## config.mk

```make
export PLATFORM = asap7
export DESIGN_NAME = pattern_detector
export DESIGN_NICKNAME = d
export VERILOG_FILES = /design/src/rtl/pattern_detector_pkg.sv /design/src/rtl/pattern_window.sv /design/src/rtl/pattern_detector.sv
export SDC_FILE = /design/constraint.sdc
export NUM_CORES = 1
export LEC_CHECK = 0
export ABC_AREA = 1
export BUFFER_PORTS_ARGS = -buffer_cell BUFx2_ASAP7_75t_R
export CELL_PAD_IN_SITES_DETAIL_PLACEMENT = 0
export CELL_PAD_IN_SITES_GLOBAL_PLACEMENT = 1
export CORE_MARGIN = 1
export CORE_UTILIZATION = 35
export CORNER = TC
export CTS_CLUSTER_SIZE = 28
export DETAILED_ROUTE_END_ITERATION = 7
export PLACE_DENSITY = 0.73
export SLEW_MARGIN = 25
export SYNTH_ARGS = -nofsm -noshare
export SYNTH_HDL_FRONTEND = slang
export SYNTH_SLANG_ARGS = --single-unit
```

## constraint.sdc

```tcl
# times in ps, capacitances in fF
create_clock -name clk -period 345 [get_ports clk]
set_input_delay 34.5 -clock clk [delete_from_list [all_inputs] [get_ports clk]]
set_output_delay 34.5 -clock clk [all_outputs]
set_load 2 [all_outputs]
```

## src/rtl/pattern_detector_pkg.sv

```systemverilog
// -----------------------------------------------------------------------------
// pattern_detector_pkg
//
// Purpose : shared constants for the serial pattern detector: default
//           parameter values, match-counter width and its saturation value,
//           and a helper that derives the pattern-length field width.
//
// Used by : pattern_window, pattern_detector (import pattern_detector_pkg::*)
// -----------------------------------------------------------------------------
package pattern_detector_pkg;

    // Default maximum pattern length in bits (legal range 2..16).
    localparam int DEF_MAX_LEN       = 8;

    // Configuration loaded by reset: pattern "01", length 2, overlapping.
    localparam int DEF_RESET_LEN     = 2;
    localparam int DEF_RESET_PATTERN = 1;
    localparam bit DEF_RESET_OVERLAP = 1'b1;

    // Match counter width and the value it sticks at.
    localparam int unsigned        CNT_W   = 16;
    localparam logic [CNT_W-1:0]   CNT_SAT = 16'hFFFF;

    // Width needed to hold a length value in the range 0..max_len.
    function automatic int len_width(input int max_len);
        return $clog2(max_len + 1);
    endfunction

endpackage

```

## src/rtl/pattern_window.sv

```systemverilog
// -----------------------------------------------------------------------------
// pattern_window
//
// Purpose : serial shift window with a bit-fill counter and masked compare.
//           Produces a combinational match strobe for the edge currently
//           being presented (i.e. it compares the window as it will look
//           after this edge's shift).
//
// Ports
//   clk        in   1        rising-edge clock
//   rst        in   1        asynchronous active-high reset (clears window)
//   i_clear    in   1        clear window and fill; suppresses sampling
//   i_valid    in   1        shift i_bit into the window on this edge
//   i_bit      in   1        serial data bit
//   i_pattern  in   MAX_LEN  pattern, LSB = last-received bit
//   i_len      in   LW       active pattern length, expected 1..MAX_LEN
//   i_overlap  in   1        1 = overlapping matches, 0 = restart after match
//   o_match    out  1        match strobe for this edge (combinational)
// -----------------------------------------------------------------------------
module pattern_window
    import pattern_detector_pkg::*;
#(
    parameter int MAX_LEN = DEF_MAX_LEN,
    parameter int LW      = len_width(MAX_LEN)
) (
    input  logic               clk,
    input  logic               rst,
    input  logic               i_clear,
    input  logic               i_valid,
    input  logic               i_bit,
    input  logic [MAX_LEN-1:0] i_pattern,
    input  logic [LW-1:0]      i_len,
    input  logic               i_overlap,
    output logic               o_match
);

    localparam logic [LW-1:0] FILL_MAX = LW'(MAX_LEN);

    logic [MAX_LEN-1:0] r_hist;
    logic [LW-1:0]      r_fill;

    logic [MAX_LEN-1:0] w_hist_nxt;
    logic [MAX_LEN-1:0] w_mask;
    logic [LW-1:0]      w_fill_nxt;
    logic               w_match;

    // Fill counts bits received since the last clear, sticking at MAX_LEN.
    function automatic logic [LW-1:0] fill_sat_inc(input logic [LW-1:0] f);
        return (f >= FILL_MAX) ? FILL_MAX : f + LW'(1);
    endfunction

    always_comb begin
        w_hist_nxt = {r_hist[MAX_LEN-2:0], i_bit};
        w_fill_nxt = fill_sat_inc(r_fill);
        w_mask     = '0;
        for (int i = 0; i < MAX_LEN; i++) begin
            w_mask[i] = (LW'(i) < i_len);
        end
        // The fill check stops a match against stale zeros left in the
        // window after a clear or a non-overlapping restart.
        w_match = i_valid && !i_clear
                  && ((w_hist_nxt & w_mask) == (i_pattern & w_mask))
                  && (w_fill_nxt >= i_len);
    end

    // Window state: shifts on each sampled bit
    always_ff @(posedge clk or posedge rst) begin
        if (rst) begin
            r_hist <= '0;
            r_fill <= '0;
        end else if (i_clear) begin
            r_hist <= '0;
            r_fill <= '0;
        end else if (i_valid) begin
            r_hist <= w_hist_nxt;
            // Non-overlapping mode restarts the count so the next match
            // needs a full len fresh bits; the history itself is kept.
            r_fill <= (w_match && !i_overlap) ? '0 : w_fill_nxt;
        end
    end

    assign o_match = w_match;

endmodule

```

## src/rtl/pattern_detector.sv

```systemverilog
// -----------------------------------------------------------------------------
// pattern_detector
//
// Purpose : serial bit-pattern detector with run-time configurable pattern,
//           length and overlap mode. Y is a registered one-cycle pulse after
//           each matching edge; match_count counts matches (saturating).
//
// Optional feature macro: PATTERN_DETECTOR_MATCH_COUNT_EN
//   defined   : 16-bit saturating match counter with synchronous clear
//   undefined : no counter is built, match_count reads 0, cnt_clr ignored
//
// Ports
//   clk          in   1        rising-edge clock
//   rst          in   1        asynchronous active-high reset
//   in_valid     in   1        sample A on this edge
//   A            in   1        serial data bit
//   cfg_load     in   1        load cfg_* on this edge (window cleared)
//   cfg_pattern  in   MAX_LEN  new pattern, LSB-aligned, bit 0 = last bit
//   cfg_len      in   LW       new length; 0 -> 1, >MAX_LEN -> MAX_LEN
//   cfg_overlap  in   1        1 = overlapping, 0 = non-overlapping
//   cnt_clr      in   1        synchronous clear of match_count
//   Y            out  1        registered match pulse
//   match_count  out  16       number of matches
// -----------------------------------------------------------------------------
module pattern_detector
    import pattern_detector_pkg::*;
#(
    parameter int                 MAX_LEN       = DEF_MAX_LEN,
    parameter int                 RESET_LEN     = DEF_RESET_LEN,
    parameter logic [MAX_LEN-1:0] RESET_PATTERN = MAX_LEN'(DEF_RESET_PATTERN),
    parameter bit                 RESET_OVERLAP = DEF_RESET_OVERLAP,
    localparam int                LW            = len_width(MAX_LEN)
) (
    input  logic               clk,
    input  logic               rst,
    input  logic               in_valid,
    input  logic               A,
    input  logic               cfg_load,
    input  logic [MAX_LEN-1:0] cfg_pattern,
    input  logic [LW-1:0]      cfg_len,
    input  logic               cfg_overlap,
    input  logic               cnt_clr,
    output logic               Y,
    output logic [CNT_W-1:0]   match_count
);

    localparam logic [LW-1:0] LEN_MAX = LW'(MAX_LEN);

    logic [MAX_LEN-1:0] r_pattern;
    logic [LW-1:0]      r_len;
    logic               r_overlap;
    logic               r_y;
    logic               w_match;

    // Length 0 would mask everything and match on every bit regardless of
    // the pattern, so it is promoted to 1; oversized lengths are clamped.
    function automatic logic [LW-1:0] clamp_len(input logic [LW-1:0] len);
        if (len == '0) begin
            return LW'(1);
        end
        if (len > LEN_MAX) begin
            return LEN_MAX;
        end
        return len;
    endfunction

    // Configuration registers
    always_ff @(posedge clk or posedge rst) begin
        if (rst) begin
            r_pattern <= RESET_PATTERN;
            r_len     <= clamp_len(LW'(RESET_LEN));
            r_overlap <= RESET_OVERLAP;
        end else if (cfg_load) begin
            r_pattern <= cfg_pattern;
            r_len     <= clamp_len(cfg_len);
            r_overlap <= cfg_overlap;
        end
    end

    // A load edge clears the window and blocks sampling of that edge's bit.
    pattern_window #(
        .MAX_LEN (MAX_LEN),
        .LW      (LW)
    ) u_window (
        .clk       (clk),
        .rst       (rst),
        .i_clear   (cfg_load),
        .i_valid   (in_valid),
        .i_bit     (A),
        .i_pattern (r_pattern),
        .i_len     (r_len),
        .i_overlap (r_overlap),
        .o_match   (w_match)
    );

    // Output pulse register: follows the match strobe one cycle later
    always_ff @(posedge clk or posedge rst) begin
        if (rst) begin
            r_y <= 1'b0;
        end else begin
            r_y <= w_match;
        end
    end

    assign Y = r_y;

`ifdef PATTERN_DETECTOR_MATCH_COUNT_EN
    logic [CNT_W-1:0] r_count;

    function automatic logic [CNT_W-1:0] cnt_sat_inc(input logic [CNT_W-1:0] c);
        return (c == CNT_SAT) ? CNT_SAT : c + CNT_W'(1);
    endfunction

    // Match counter: clear wins over a same-edge match; cfg_load leaves it alone
    always_ff @(posedge clk or posedge rst) begin
        if (rst) begin
            r_count <= '0;
        end else if (cnt_clr) begin
            r_count <= '0;
        end else if (w_match) begin
            r_count <= cnt_sat_inc(r_count);
        end
    end

    assign match_count = r_count;
`else
    logic w_unused_cnt_clr;
    assign w_unused_cnt_clr = cnt_clr;
    assign match_count      = '0;
`endif

endmodule

```

# After elaboration in Yosys (flattened, before gate mapping)
# Index checks and enable logic that the tools add are counted.
dict set report totals {
  ff_bits 25
  latchBits 0
  ramBits 0
  mem_bits_ro 0
  in_bits 19
  output_inout_bits 17
  word_cells 44
  mem_count 0
}
dict set report op_classes {
  n_addsub 1
  multipliers 0
  n_div 0
  order_cmp 11
  n_eq_ne 1
  shifts 0
  muxes 15
  bitwise 2
  n_reduce_logical 8
}
# cell count
set op_table {}
lappend op_table {{$mux W4} 8}
lappend op_table {{$and A8 B8 Y8} 2}
lappend op_table {{$lt A3 B4 Y1 const A} 4}
lappend op_table {{$mux W7} 2}
lappend op_table {{$eq A8 B8 Y1} 1}
lappend op_table {{$lt A1 B4 Y1 const A} 2}
lappend op_table {{$lt A2 B4 Y1 const A} 2}
lappend op_table {{$mux W1} 5}
lappend op_table {{$add A4 B1 Y4 const B} 1}
lappend op_table {{$ge A4 B4 Y1} 1}
lappend op_table {{$ge A4 B4 Y1 const B} 1}
lappend op_table {{$gt A4 B4 Y1 const B} 1}
lappend op_table {{$logic_and A1 B1 Y1} 4}
lappend op_table {{$logic_not A4 Y1} 1}
lappend op_table {{$logic_not A1 Y1} 2}
lappend op_table {{$reduce_bool A2 Y1} 1}

# Longest topological paths before layout
# Gate-level depths: netlist of the first run.
dict set report depth {
  word_depth 9
  mapped_depth 10
  mapped_depth_nobuf 9
}

# By module
# A second synthesis of the first run with hierarchy kept.
dict set report unflattened {
  cells_unflattened 175
  hier_area_um2 23.036
}
# mod instances cells_each area_per_inst_um2 seq_area_each_um2
set modules_own_cells {}
lappend modules_own_cells {pattern_window 1 95 12.758 4.170}
lappend modules_own_cells {pattern_detector 1 80 10.279 5.307}

# Worst setup path after synthesis of the first run
# Ideal clock, no wire load.
dict set report synth_timing {
  path_kind {reg2reg}
  from {register u_window.r_fill[1]}
  to {register u_window.r_fill[0]}
  setup_time_ps 24.8
  arrival_ps 226.9
  t_required_ps 320.2
  path_slack_ps 93.3
  stages_incl_launch_ff 9
  n_path_buf 0
  synth_period_minus_slack_ps 251.7
  path_cell_list {DFFASRHQNx1 -> OAI21x1 -> NAND2x2 -> AND2x4 -> NAND2x2 -> NAND2x2 -> NAND2x2 -> NOR3x2 -> OAI21x1}
}
dict set report synth_between {
  elab_chain_cells 8
  word_cells_on_any_way 9
  classes_between {1 x add/sub; 2 x order compare; 4 x mux; 2 x reduce/logical}
}
# element line
set synth_rtl {}
lappend synth_rtl {{start, declared} pattern_window.sv:40} ;# logic [LW-1:0] r_fill;
lappend synth_rtl {{start signal, assigned} pattern_window.sv:78} ;# r_fill <= (w_match && !i_overlap) ? '0 : w_fill_nxt;
lappend synth_rtl {{$add A4 B1 Y4 / $ge A4 B4 Y1 (equally long branches)} pattern_window.sv:49} ;# return (f >= FILL_MAX) ? FILL_MAX : f + LW'(1);
lappend synth_rtl {{$mux W4 (*)} pattern_window.sv:49}
lappend synth_rtl {{$ge A4 B4 Y1} pattern_window.sv:63} ;# && (w_fill_nxt >= i_len);
lappend synth_rtl {{$logic_and A1 B1 Y1} pattern_window.sv:63}
lappend synth_rtl {{$logic_and A1 B1 Y1} pattern_window.sv:78}
lappend synth_rtl {{$mux W4 (*)} pattern_window.sv:78}
lappend synth_rtl {{$mux W4 (*)} pattern_window.sv:74} ;# end else if (i_valid) begin
lappend synth_rtl {{$mux W4 (*)} pattern_window.sv:71} ;# end else if (i_clear) begin
# Mark *: on every way between the ends. The rest lies on a longest branch, timed or not. The select of a mux whose other input is x is not followed.
# A chain may end at the register's enable or synchronous reset.

# Final worst setup path of the first run
dict set report layout_timing {
  from {register u_window.r_fill[1]}
  to {register u_window.r_fill[2]}
}
# The elaborated chain is that of the path after synthesis.

==> metrics.txt, run 1 <==
first-pass GRT wire length=616 um; Logic pwr share=30.4%; period utilisation layout=77.7%; Crit Path Category=reg2reg; core area=62.6 um2; final core occ=43.4%; WP data arrival=304 ps; outcome=finished clean; CTS sink count=25; Crit. End Element=flop; min-delay worst type=in2reg; io pins=36; row count=29; H-tree depth=1; placed wire-length estimate=302 um; Tmin final=268 ps; number of global-route vias before repair=1413; CTS root buffer=BUFx2; post-synthesis cell type count=25; Vias per Instance=5.17; leakage power=15.7 nW; fraction of layout cells with a size suffix above 1=26.3%; Nets=237; slew at the pin closest to its max-slew limit=171 ps; Worst Setup SP=u_window.r_fill[1]$_DFFE_PP0P_; Pint=0.0942 mW; worst path required time=381 ps; RR Endpoint=u_window.r_fill[2]$_DFFE_PP0P_; crit-path max FO=5; number of setup buffers added after CTS=0; Synth Area per Inst=0.140 um2; cts repair resizes=0; worst r2r src=u_window.r_fill[1]$_DFFE_PP0P_; Slew headroom=46.5%; Max-Cap Viols=0; number of diodes=0; WP depth=8; Reg2Reg Setup Slack=77 ps; Critical-path top delay cell=DFFASRHQNx1; Setup-failing EPs final=0; DR WL/cell=1.35 um; clk slew on worst S/H paths=41 ps; largest net degree at the start of global routing=20; Iter 0 DRT Violations=9; Max Root-Sink Buffers=2; P_sw=0.0569 mW; overall routing resource usage=4.81%; total vias in the final route=1423; I/O Buffers=18; PD cells=5570 mW/mm2; post-synthesis sequential area ratio=42.1%; Crit path top cell by count=NAND2x2; TritonCTS clock tree=done; Cell Chain, Critical Path=OAI21x1, NAND2x2, AND2x4, NAND2x2, NAND2x2, NAND2x2, NOR3x2, OAI21x1; r2r worst-path depth=8; Sw Share=37.6%; initial core utilization=36.0%; setup_tns=0 ps; cells after synthesis=161; final-report max-slew violation count=0; Clock Latency Late Sink=49 ps; final worst slack=76.9 ps; dpl ws=74.4 ps; die height=10.0 um; warnings from Yosys=1; Hold Vio Cnt, Final=0; CP top delay family=simple AND/OR/NAND/NOR gates; Routed Antenna Nets=0; worst clock skew=3.71 ps; CP startpoint kind=flop; commonest non-fill, non-tap cell in the layout=BUFx2; GRT overflow=0; Pre-antenna DRT Iters=2; Synth Register Bits=25; Layout area overhead=20.5%; post-synthesis cell area=22.5 um2; TritonCTS buffer count=3; Routed WL=372 um; Placer Congestion=0.495; Reg power frac=45.4%; DR DRC count=0; Worst setup endpoint=u_window.r_fill[2]$_DFFE_PP0P_; worst vdd ir=1.27 mV; Clock power frac=24.2%; fmax=3.73 GHz; unrepaired setup endpoints after global routing=no; Bufs and invs on worst path=0; DIE WIDTH=10.0 um; die area=100 um2; commonest cells after routing, fill and taps aside=BUFx2, DFFASRHQNx1, TIEHIx1, NOR2x1, INVx1; critical path's largest stage delay=86 ps
[power groups by stage]
| stage | Combinational, mW | Clock [mW] | Sequential, mW |
|---|---|---|---|
| floorplan | 0.0404 | 0 | 0.0701 |
| global placement | 0.0437 | 0 | 0.0708 |
| detailed placement | 0.0438 | 0 | 0.0709 |
| CTS | 0.0462 | 0.0376 | 0.0687 |
| global route | 0.0488 | 0.0400 | 0.0691 |
| finish | 0.0460 | 0.0365 | 0.0686 |
[worst reg2reg max path, delay by kind of cell, from the launching register on]
family / cells / stage delay [ps]
compound gates: 2 / 60
flops: 1 / 86
simple gates: 6 / 108
[cell families (layout without fill, tap and decap cells)]
| family | count (synthesis) | in the layout | share of synthesized area (%) |
|---|---|---|---|
| flops | 25 | 25 | 42.1 |
| buf+inv | 40 | 57 | 10.8 |
| other cells | 2 | 41 | 0.388 |
| simple gates | 52 | 52 | 24.3 |
| compound gates | 35 | 35 | 17.5 |
| xor+xnor | 7 | 7 | 4.98 |
[timing repair]
item                                   CTS  global route
endpoints found under the hold margin   12             0
hold buffers                            12             0
setup endpoints to repair                0             0
[cell type report]
class	instances	area [um2]
well taps	58	1.69
multi-input cells	94	10.5
inverters	20	0.904
flip-flops and latches	25	9.48
clock buffers	4	0.292
repair buffers	33	2.45
fillers	352	35.4
tie cells	41	1.79
[how the worst min path moves through the flow]
stage,start,endpoint,slack (ps),depth (start not counted)
final,cfg_len[0],r_len[0]$_DFFE_PP0P_,10,4
after floorplan,cfg_len[1],r_len[1]$_DFFE_PP1P_,41,1
after detailed placement,cfg_pattern[6],r_pattern[6]$_DFFE_PP0P_,58,2
after global routing,in_valid,u_window.r_fill[1]$_DFFE_PP0P_,8,3
after global placement,cfg_pattern[2],r_pattern[2]$_DFFE_PP0P_,58,2
after CTS,in_valid,u_window.r_fill[2]$_DFFE_PP0P_,9,3
[Yosys cell counts (all sizes together)]
master / count / area share [%]
DFFASRHQN: 25 / 42
BUF: 20 / 6.8
INV: 20 / 4.0
NOR2: 20 / 7.8
NAND2: 17 / 7.6
OAI21: 12 / 6.2
AO21: 9 / 3.5
AO22: 9 / 5.2
OR3: 7 / 2.7
XOR2: 4 / 2.8
AND2: 3 / 1.4
NAND3: 3 / 2.7
OA21: 3 / 1.4
XNOR2: 3 / 2.1
NOR3: 2 / 2.0
AOI21: 1 / 0.52
OAI22: 1 / 0.65
TIEHI: 1 / 0.19
TIELO: 1 / 0.19
[registers in the layout, indices dropped and copies added, names as in the netlist]
register	flops
u_window.r_hist	7
r_pattern	8
r_overlap	1
u_window.r_fill	4
r_len	4
Y	1
[metal layers]
metal,wire [um],GRT usage [%]
M6,0,0
M3,189,9.99
M2,131,9.63
M5,26,2.30
M4,25,1.55
M7,0,0
[stage by stage]
step | power, mW | cells | cell area (um2) | hold slack [ps]
after floorplan | 0.110 | 200 | 24.2 | 41.2
after global routing | 0.158 | 275 | 27.1 | 7.61
after CTS | 0.153 | 275 | 27.1 | 9.38
after detailed placement | 0.115 | 259 | 26.0 | 58.3
after global placement | 0.114 | 259 | 26.0 | 58.0
final | 0.151 | 275 | 27.1 | 10.3
Power figures use the tool's default switching activity.
==> inputs of run 2 (changes only) <==
==> constraint.sdc (replaced) <==
# times in ps, capacitances in fF
create_clock -name clk -period 281 [get_ports clk]
set_input_delay 28.1 -clock clk [delete_from_list [all_inputs] [get_ports clk]]
set_output_delay 28.1 -clock clk [all_outputs]
set_load 2 [all_outputs]
==> run 2 against run 1 <==
Against the previous run: die area stayed put; wire length rose by 3.5%; utilization rose by 1.2 points; first-iteration DRC count rose to 3.9 times the previous value; sequential power grew 22%; clock skew grew 1.2 ps; clock-buffer cell count unchanged; maximum frequency is 2.8% higher.
==> metrics.txt, run 2 (same netlist as run 1, synthesis figures left out) <==
Nets=244 (+3.0%); first-pass GRT wire length=621 um (+0.81%); leakage power=16.8 nW (+7.4%); row count=29 (unchanged); DIE WIDTH=10.0 um (unchanged); Max Root-Sink Buffers=2 (unchanged); M3 Wirelength=201 um (+6.3%); die height=10.0 um (unchanged); Clock Latency Late Sink=51 ps (+2 ps); commonest cells after routing, fill and taps aside=BUFx2, DFFASRHQNx1, TIEHIx1, NOR2x1, INVx1; Slew headroom=64.2% (+18 points); min-delay worst type=in2reg; GRT overflow=0 (unchanged); routed wl M4=19 um (-24%); Tmin final=261 ps (-7.28 ps); TritonCTS buffer count=3 (unchanged); dpl cell area=26.5 um2 (+2.0%); CP startpoint kind=flop; Vias per Instance=5.26 (+1.6%); initial core utilization=36.0% (unchanged); post-route design area=27.9 um2 (+2.7%); Placer Congestion=0.491 (-0.77%); number of setup buffers added after CTS=0 (unchanged); placed wire-length estimate=305 um (+1.1%); Cell Chain, Critical Path=NAND2x1, NOR2x1, NOR2x1, NOR3x1, NAND3x2, NOR3x2, OAI21x1; final worst slack=20.2 ps (-56.7 ps); non-filler cells, final=282 (+2.5%); WP data arrival=294 ps (-10 ps); setup_tns=0 ps (unchanged); Crit. End Element=flop; Max-Cap Viols=0 (unchanged); WHS Path Cells=4 (unchanged); total vias in the final route=1482 (+4.1%); worst path required time=315 ps (-66 ps); Routed Antenna Nets=0 (unchanged); fmax=3.83 GHz (+2.8%); dpl ws=22.3 ps (-52.1 ps); Layout area overhead=23.7%; Pre-antenna DRT Iters=2 (unchanged); r2r worst-path depth=7 (-1); Iter 0 DRT Violations=35 (+26); I/O Buffers=18 (unchanged); fraction of layout cells with a size suffix above 1=28.6% (+2.3 points); Fin Hold WS=1.64 ps (-8.68 ps); hold buffer count at cts=13 (+1); CTS root buffer=BUFx2; die area=100 um2 (unchanged); Largest regs=r_pattern x8, u_window.r_hist x7; largest net degree at the start of global routing=17 (-15%); crit-path max FO=4 (-1); final core occ=44.5% (+1.2 points); worst clock skew=4.86 ps (+1.16 ps); WL M2=143 um (+9.2%); core area=62.6 um2 (unchanged); Fillers=338 (-4.0%); Final Power=0.202 mW (+34%); Largest register FFs=8 (unchanged); slew at the pin closest to its max-slew limit=115 ps (-56.5 ps); TritonCTS clock tree=done; DR WL/cell=1.37 um (+0.93%); Crit Path Category=reg2reg; PD cells=7250 mW/mm2 (+30%); CTS sink count=25 (unchanged); commonest non-fill, non-tap cell in the layout=BUFx2; Critical-path top delay cell=DFFASRHQNx1; overall routing resource usage=4.89% (+0.078 points); H-tree depth=1 (unchanged); outcome=finished clean; number of diodes=0 (unchanged); clk slew on worst S/H paths=44 ps (+3 ps); Crit path top cell by count=NOR2x1; placed insts=265 (+2.3%); Setup-failing EPs final=0 (unchanged); critical path's largest stage delay=85 ps (about the same); unrepaired setup endpoints after global routing=no; DR DRC count=0 (unchanged); worst vdd ir=2.28 mV (+79%); Routed WL=385 um (+3.5%); period utilisation layout=92.8% (+15 points); Hold Vio Cnt, Final=0 (unchanged); io pins=36 (unchanged); Largest Register=r_pattern; final-report max-slew violation count=0 (unchanged); cts repair resizes=0 (unchanged); number of global-route vias before repair=1421 (+0.57%)
-- run 2: cell types whose count changed in the layout (fill, tap and decap cells not counted) --
cell,change
BUFx3,+6
BUFx10,+1
-- run 2: worst max-delay path, delay by kind of cell (launching register included) --
| family | cells | cell delay [ps] |
|---|---|---|
| and+or+nand+nor | 6 | 142 |
| AOI/OAI and AO/OA | 1 | 16 |
| DFF | 1 | 85 |
-- run 2: final timing paths --
kind	from	endpoint	slack (ps)
worst max-delay path	r_len[3]$_DFFE_PP0P_	u_window.r_fill[2]$_DFFE_PP0P_	20
worst min-delay path	cfg_len[0]	r_len[0]$_DFFE_PP0P_	2
worst max register to register	r_len[3]$_DFFE_PP0P_	u_window.r_fill[2]$_DFFE_PP0P_	20
worst min register to register	r_len[0]$_DFFE_PP0P_	r_len[0]$_DFFE_PP0P_	63
max in group asynchronous	rst	r_len[3]$_DFFE_PP0P_	193
min in group asynchronous	rst	r_pattern[1]$_DFFE_PP0P_	10
-- run 2: layout make-up --
cell class                 count  area [um2]  share of cell area, %
multi-input combinational     94        10.5                   37.8
tap                           58        1.69                   6.07
sequential                    25        9.48                   34.0
inverter                      20       0.904                   3.24
timing repair buffer          40        3.05                   10.9
tie                           41        1.79                   6.44
clock buffer                   4       0.423                   1.52
-- run 2: layer usage --
metal  up-vias  global-route usage, %  share of wire [%]
M7           -                      0                  0
M6           0                      0                  0
M5           0                   1.87                5.5
M4          28                   1.59                4.9
M3          62                   10.4                 52
M2         812                   9.84                 37
M1         580                      -                  -
-- run 2: report_power, final --
part | internal [mW] | switching (mW)
logic | 0.0252 | 0.0344
registers | 0.0776 | 0.00578
clock network | 0.0260 | 0.0331
total | 0.129 | 0.0732
==> inputs of run 3 (changes only) <==
==> constraint.sdc (replaced) <==
# times in ps, capacitances in fF
create_clock -name clk -period 281 [get_ports clk]
set_input_delay 14.05 -clock clk [delete_from_list [all_inputs] [get_ports clk]]
set_output_delay 14.05 -clock clk [all_outputs]
set_load 2 [all_outputs]
==> run 3 against run 2 <==
Against the previous run: clock skew increased by 0.47 ps; cell count increased by 6.0%; clock-buffer cell count unchanged; cell area increased by 4.3%; die area unchanged; combinational power increased by 7.4%.
==> metrics.txt, run 3 (same netlist as run 1, synthesis figures left out) <==
worst vdd ir=1.91 mV (-16%); Reg2Reg Setup Slack=19 ps (about the same); largest net degree at the start of global routing=29 (+12); Largest Register=r_pattern; Placer Congestion=0.491 (-0.18%); Setup-failing EPs final=0 (unchanged); CP startpoint kind=flop; core area=62.6 um2 (unchanged); CTS root buffer=BUFx2; Routed Antenna Nets=0 (unchanged); total vias in the final route=1570 (+5.9%); footprint of the multi-input gates=10.5 um2 (unchanged); Cell Chain, Critical Path=NAND2x1, NOR2x1, NOR2x1, NOR3x1, NAND3x2, NOR3x2, OAI21x1; Crit path top cell by count=NOR2x1; M3 Wirelength=201 um (unchanged); DR DRC count=0 (unchanged); io pins=36 (unchanged); Slew headroom=64.5% (+0.26 points); clk slew on worst S/H paths=46 ps (+2 ps); Max Root-Sink Buffers=2 (unchanged); first-pass GRT wire length=643 um (+3.5%); placed insts=263 (-0.75%); number of setup buffers added after CTS=0 (unchanged); overall routing resource usage=4.99% (+0.10 points); worst clock skew=5.34 ps (+0.473 ps); DR WL/cell=1.31 um (-4.2%); number of diodes=0 (unchanged); register area=9.48 um2 (unchanged); RR Endpoint=u_window.r_fill[0]$_DFFE_PP0P_; worst path required time=316 ps (about the same); CP top delay family=simple AND/OR/NAND/NOR gates; Routed WL=391 um (+1.6%); Crit. End Element=flop; row count=29 (unchanged); Iter 0 DRT Violations=0 (-100%); die area=100 um2 (unchanged); Layout area overhead=29.1%; PD cells=7100 mW/mm2 (-2.1%); H-tree depth=1 (unchanged); TritonCTS buffer count=3 (unchanged); CTS sink count=25 (unchanged); non-filler cells, final=299 (+6.0%); WL M2=139 um (-2.8%); Clock Latency Late Sink=51 ps (about the same); Nets=261 (+7.0%); period utilisation layout=93.1% (+0.29 points); Largest register FFs=8 (unchanged); Fillers=348 (+3.0%); Largest regs=r_pattern x8, u_window.r_hist x7; leakage power=17.9 nW (+6.7%); fraction of layout cells with a size suffix above 1=33.6% (+5.0 points); die height=10.0 um (unchanged); r2r worst-path depth=7 (unchanged); Critical-path top delay cell=DFFASRHQNx1; TritonCTS clock tree=done; min-delay worst type=in2reg; Hold Vio Cnt, Final=0 (unchanged); outcome=finished clean; Pre-antenna DRT Iters=1 (-1); critical path's largest stage delay=85 ps (about the same); initial core utilization=36.0% (unchanged); commonest non-fill, non-tap cell in the layout=BUFx2; unrepaired setup endpoints after global routing=no; GRT overflow=0 (unchanged); WP depth=7 (unchanged); fmax=3.82 GHz (-0.31%); crit-path max FO=4 (unchanged); placed wire-length estimate=289 um (-5.1%); DIE WIDTH=10.0 um (unchanged); Worst setup endpoint=u_window.r_fill[0]$_DFFE_PP0P_; Fin Hold WS=2.20 ps (+0.558 ps); commonest cells after routing, fill and taps aside=BUFx2, DFFASRHQNx1, TIEHIx1, NOR2x1, INVx1; number of global-route vias before repair=1555 (+9.4%); WP data arrival=297 ps (+2 ps); final-report max-slew violation count=0 (unchanged); Worst Setup SP=r_len[3]$_DFFE_PP0P_; setup_tns=0 ps (unchanged); I/O Buffers=18 (unchanged); worst r2r src=r_len[3]$_DFFE_PP0P_; Bufs and invs on worst path=0 (unchanged); Vias per Instance=5.25 (about the same); Crit Path Category=reg2reg; slew at the pin closest to its max-slew limit=114 ps (-0.838 ps); Max-Cap Viols=0 (unchanged); Tmin final=262 ps (+0.814 ps); routed wl M4=23 um (+21%)
run 3: cell types whose count changed in the layout (fill, tap and decap cells not counted):
cell / delta
BUFx2: +19
BUFx3: -2
run 3: report_power, final:
part / total, mW / internal (mW) / switching (mW)
registers: 0.0834 / 0.0776 / 0.00576
clock network: 0.0590 / 0.0260 / 0.0330
logic: 0.0640 / 0.0283 / 0.0357
run 3: cell type report:
| cell class | count | share of cell area (%) |
|---|---|---|
| Clock buffer | 4 | 1.45 |
| Inverter | 20 | 3.11 |
| Multi-Input combinational cell | 94 | 36.2 |
| Sequential cell | 25 | 32.6 |
| Tap cell | 58 | 5.82 |
| Tie cell | 41 | 6.17 |
| Timing Repair Buffer | 57 | 14.6 |
run 3: what timing repair did:
action	CTS	global route
hold endpoints to repair	28	0
resized for setup	0	0
hold buffers	32	0
run 3: worst register-to-register path, stage delays in order, from the launching register on:
cell and delay [ps]:
DFFASRHQNx1 85, NAND2x1 39, NOR2x1 22, NOR2x1 16, NOR3x1 21, NAND3x2 23
NOR3x2 26, OAI21x1 16
run 3: routing by layer:
layer  vias up  track usage, %  share of wire [%]
M1         614               -                  -
M2         859            9.83                 36
M3          66            10.7                 51
M4          31            1.51                5.9
M5           0            2.17                6.6
M6           0               0                  0
M7           -               0                  0
run 3: worst min path at each step:
stage	startpoint	endpoint	slack, ps	cells after the start
after CTS	in_valid	u_window.r_fill[3]$_DFFE_PP0P_	2	4
after global placement	cfg_pattern[5]	r_pattern[5]$_DFFE_PP0P_	38	2
after detailed placement	cfg_pattern[4]	r_pattern[4]$_DFFE_PP0P_	38	2
after floorplan	cfg_len[1]	r_len[1]$_DFFE_PP1P_	21	1
after global routing	in_valid	u_window.r_fill[0]$_DFFE_PP0P_	2	4
final	in_valid	u_window.r_fill[3]$_DFFE_PP0P_	2	4
run 3: metrics by stage:
stage | setup WS (ps) | utilization (%) | power, mW | instance area, um2
final | 19.3 | 46.5 | 0.206 | 29.1
after global routing | 6.99 | 46.5 | 0.213 | 29.1
after CTS | 17.3 | 46.5 | 0.206 | 29.1
after detailed placement | 21.6 | 42.1 | 0.142 | 26.3
after global placement | 23.0 | 42.1 | 0.142 | 26.3
after floorplan | 29.3 | - | 0.136 | 24.2
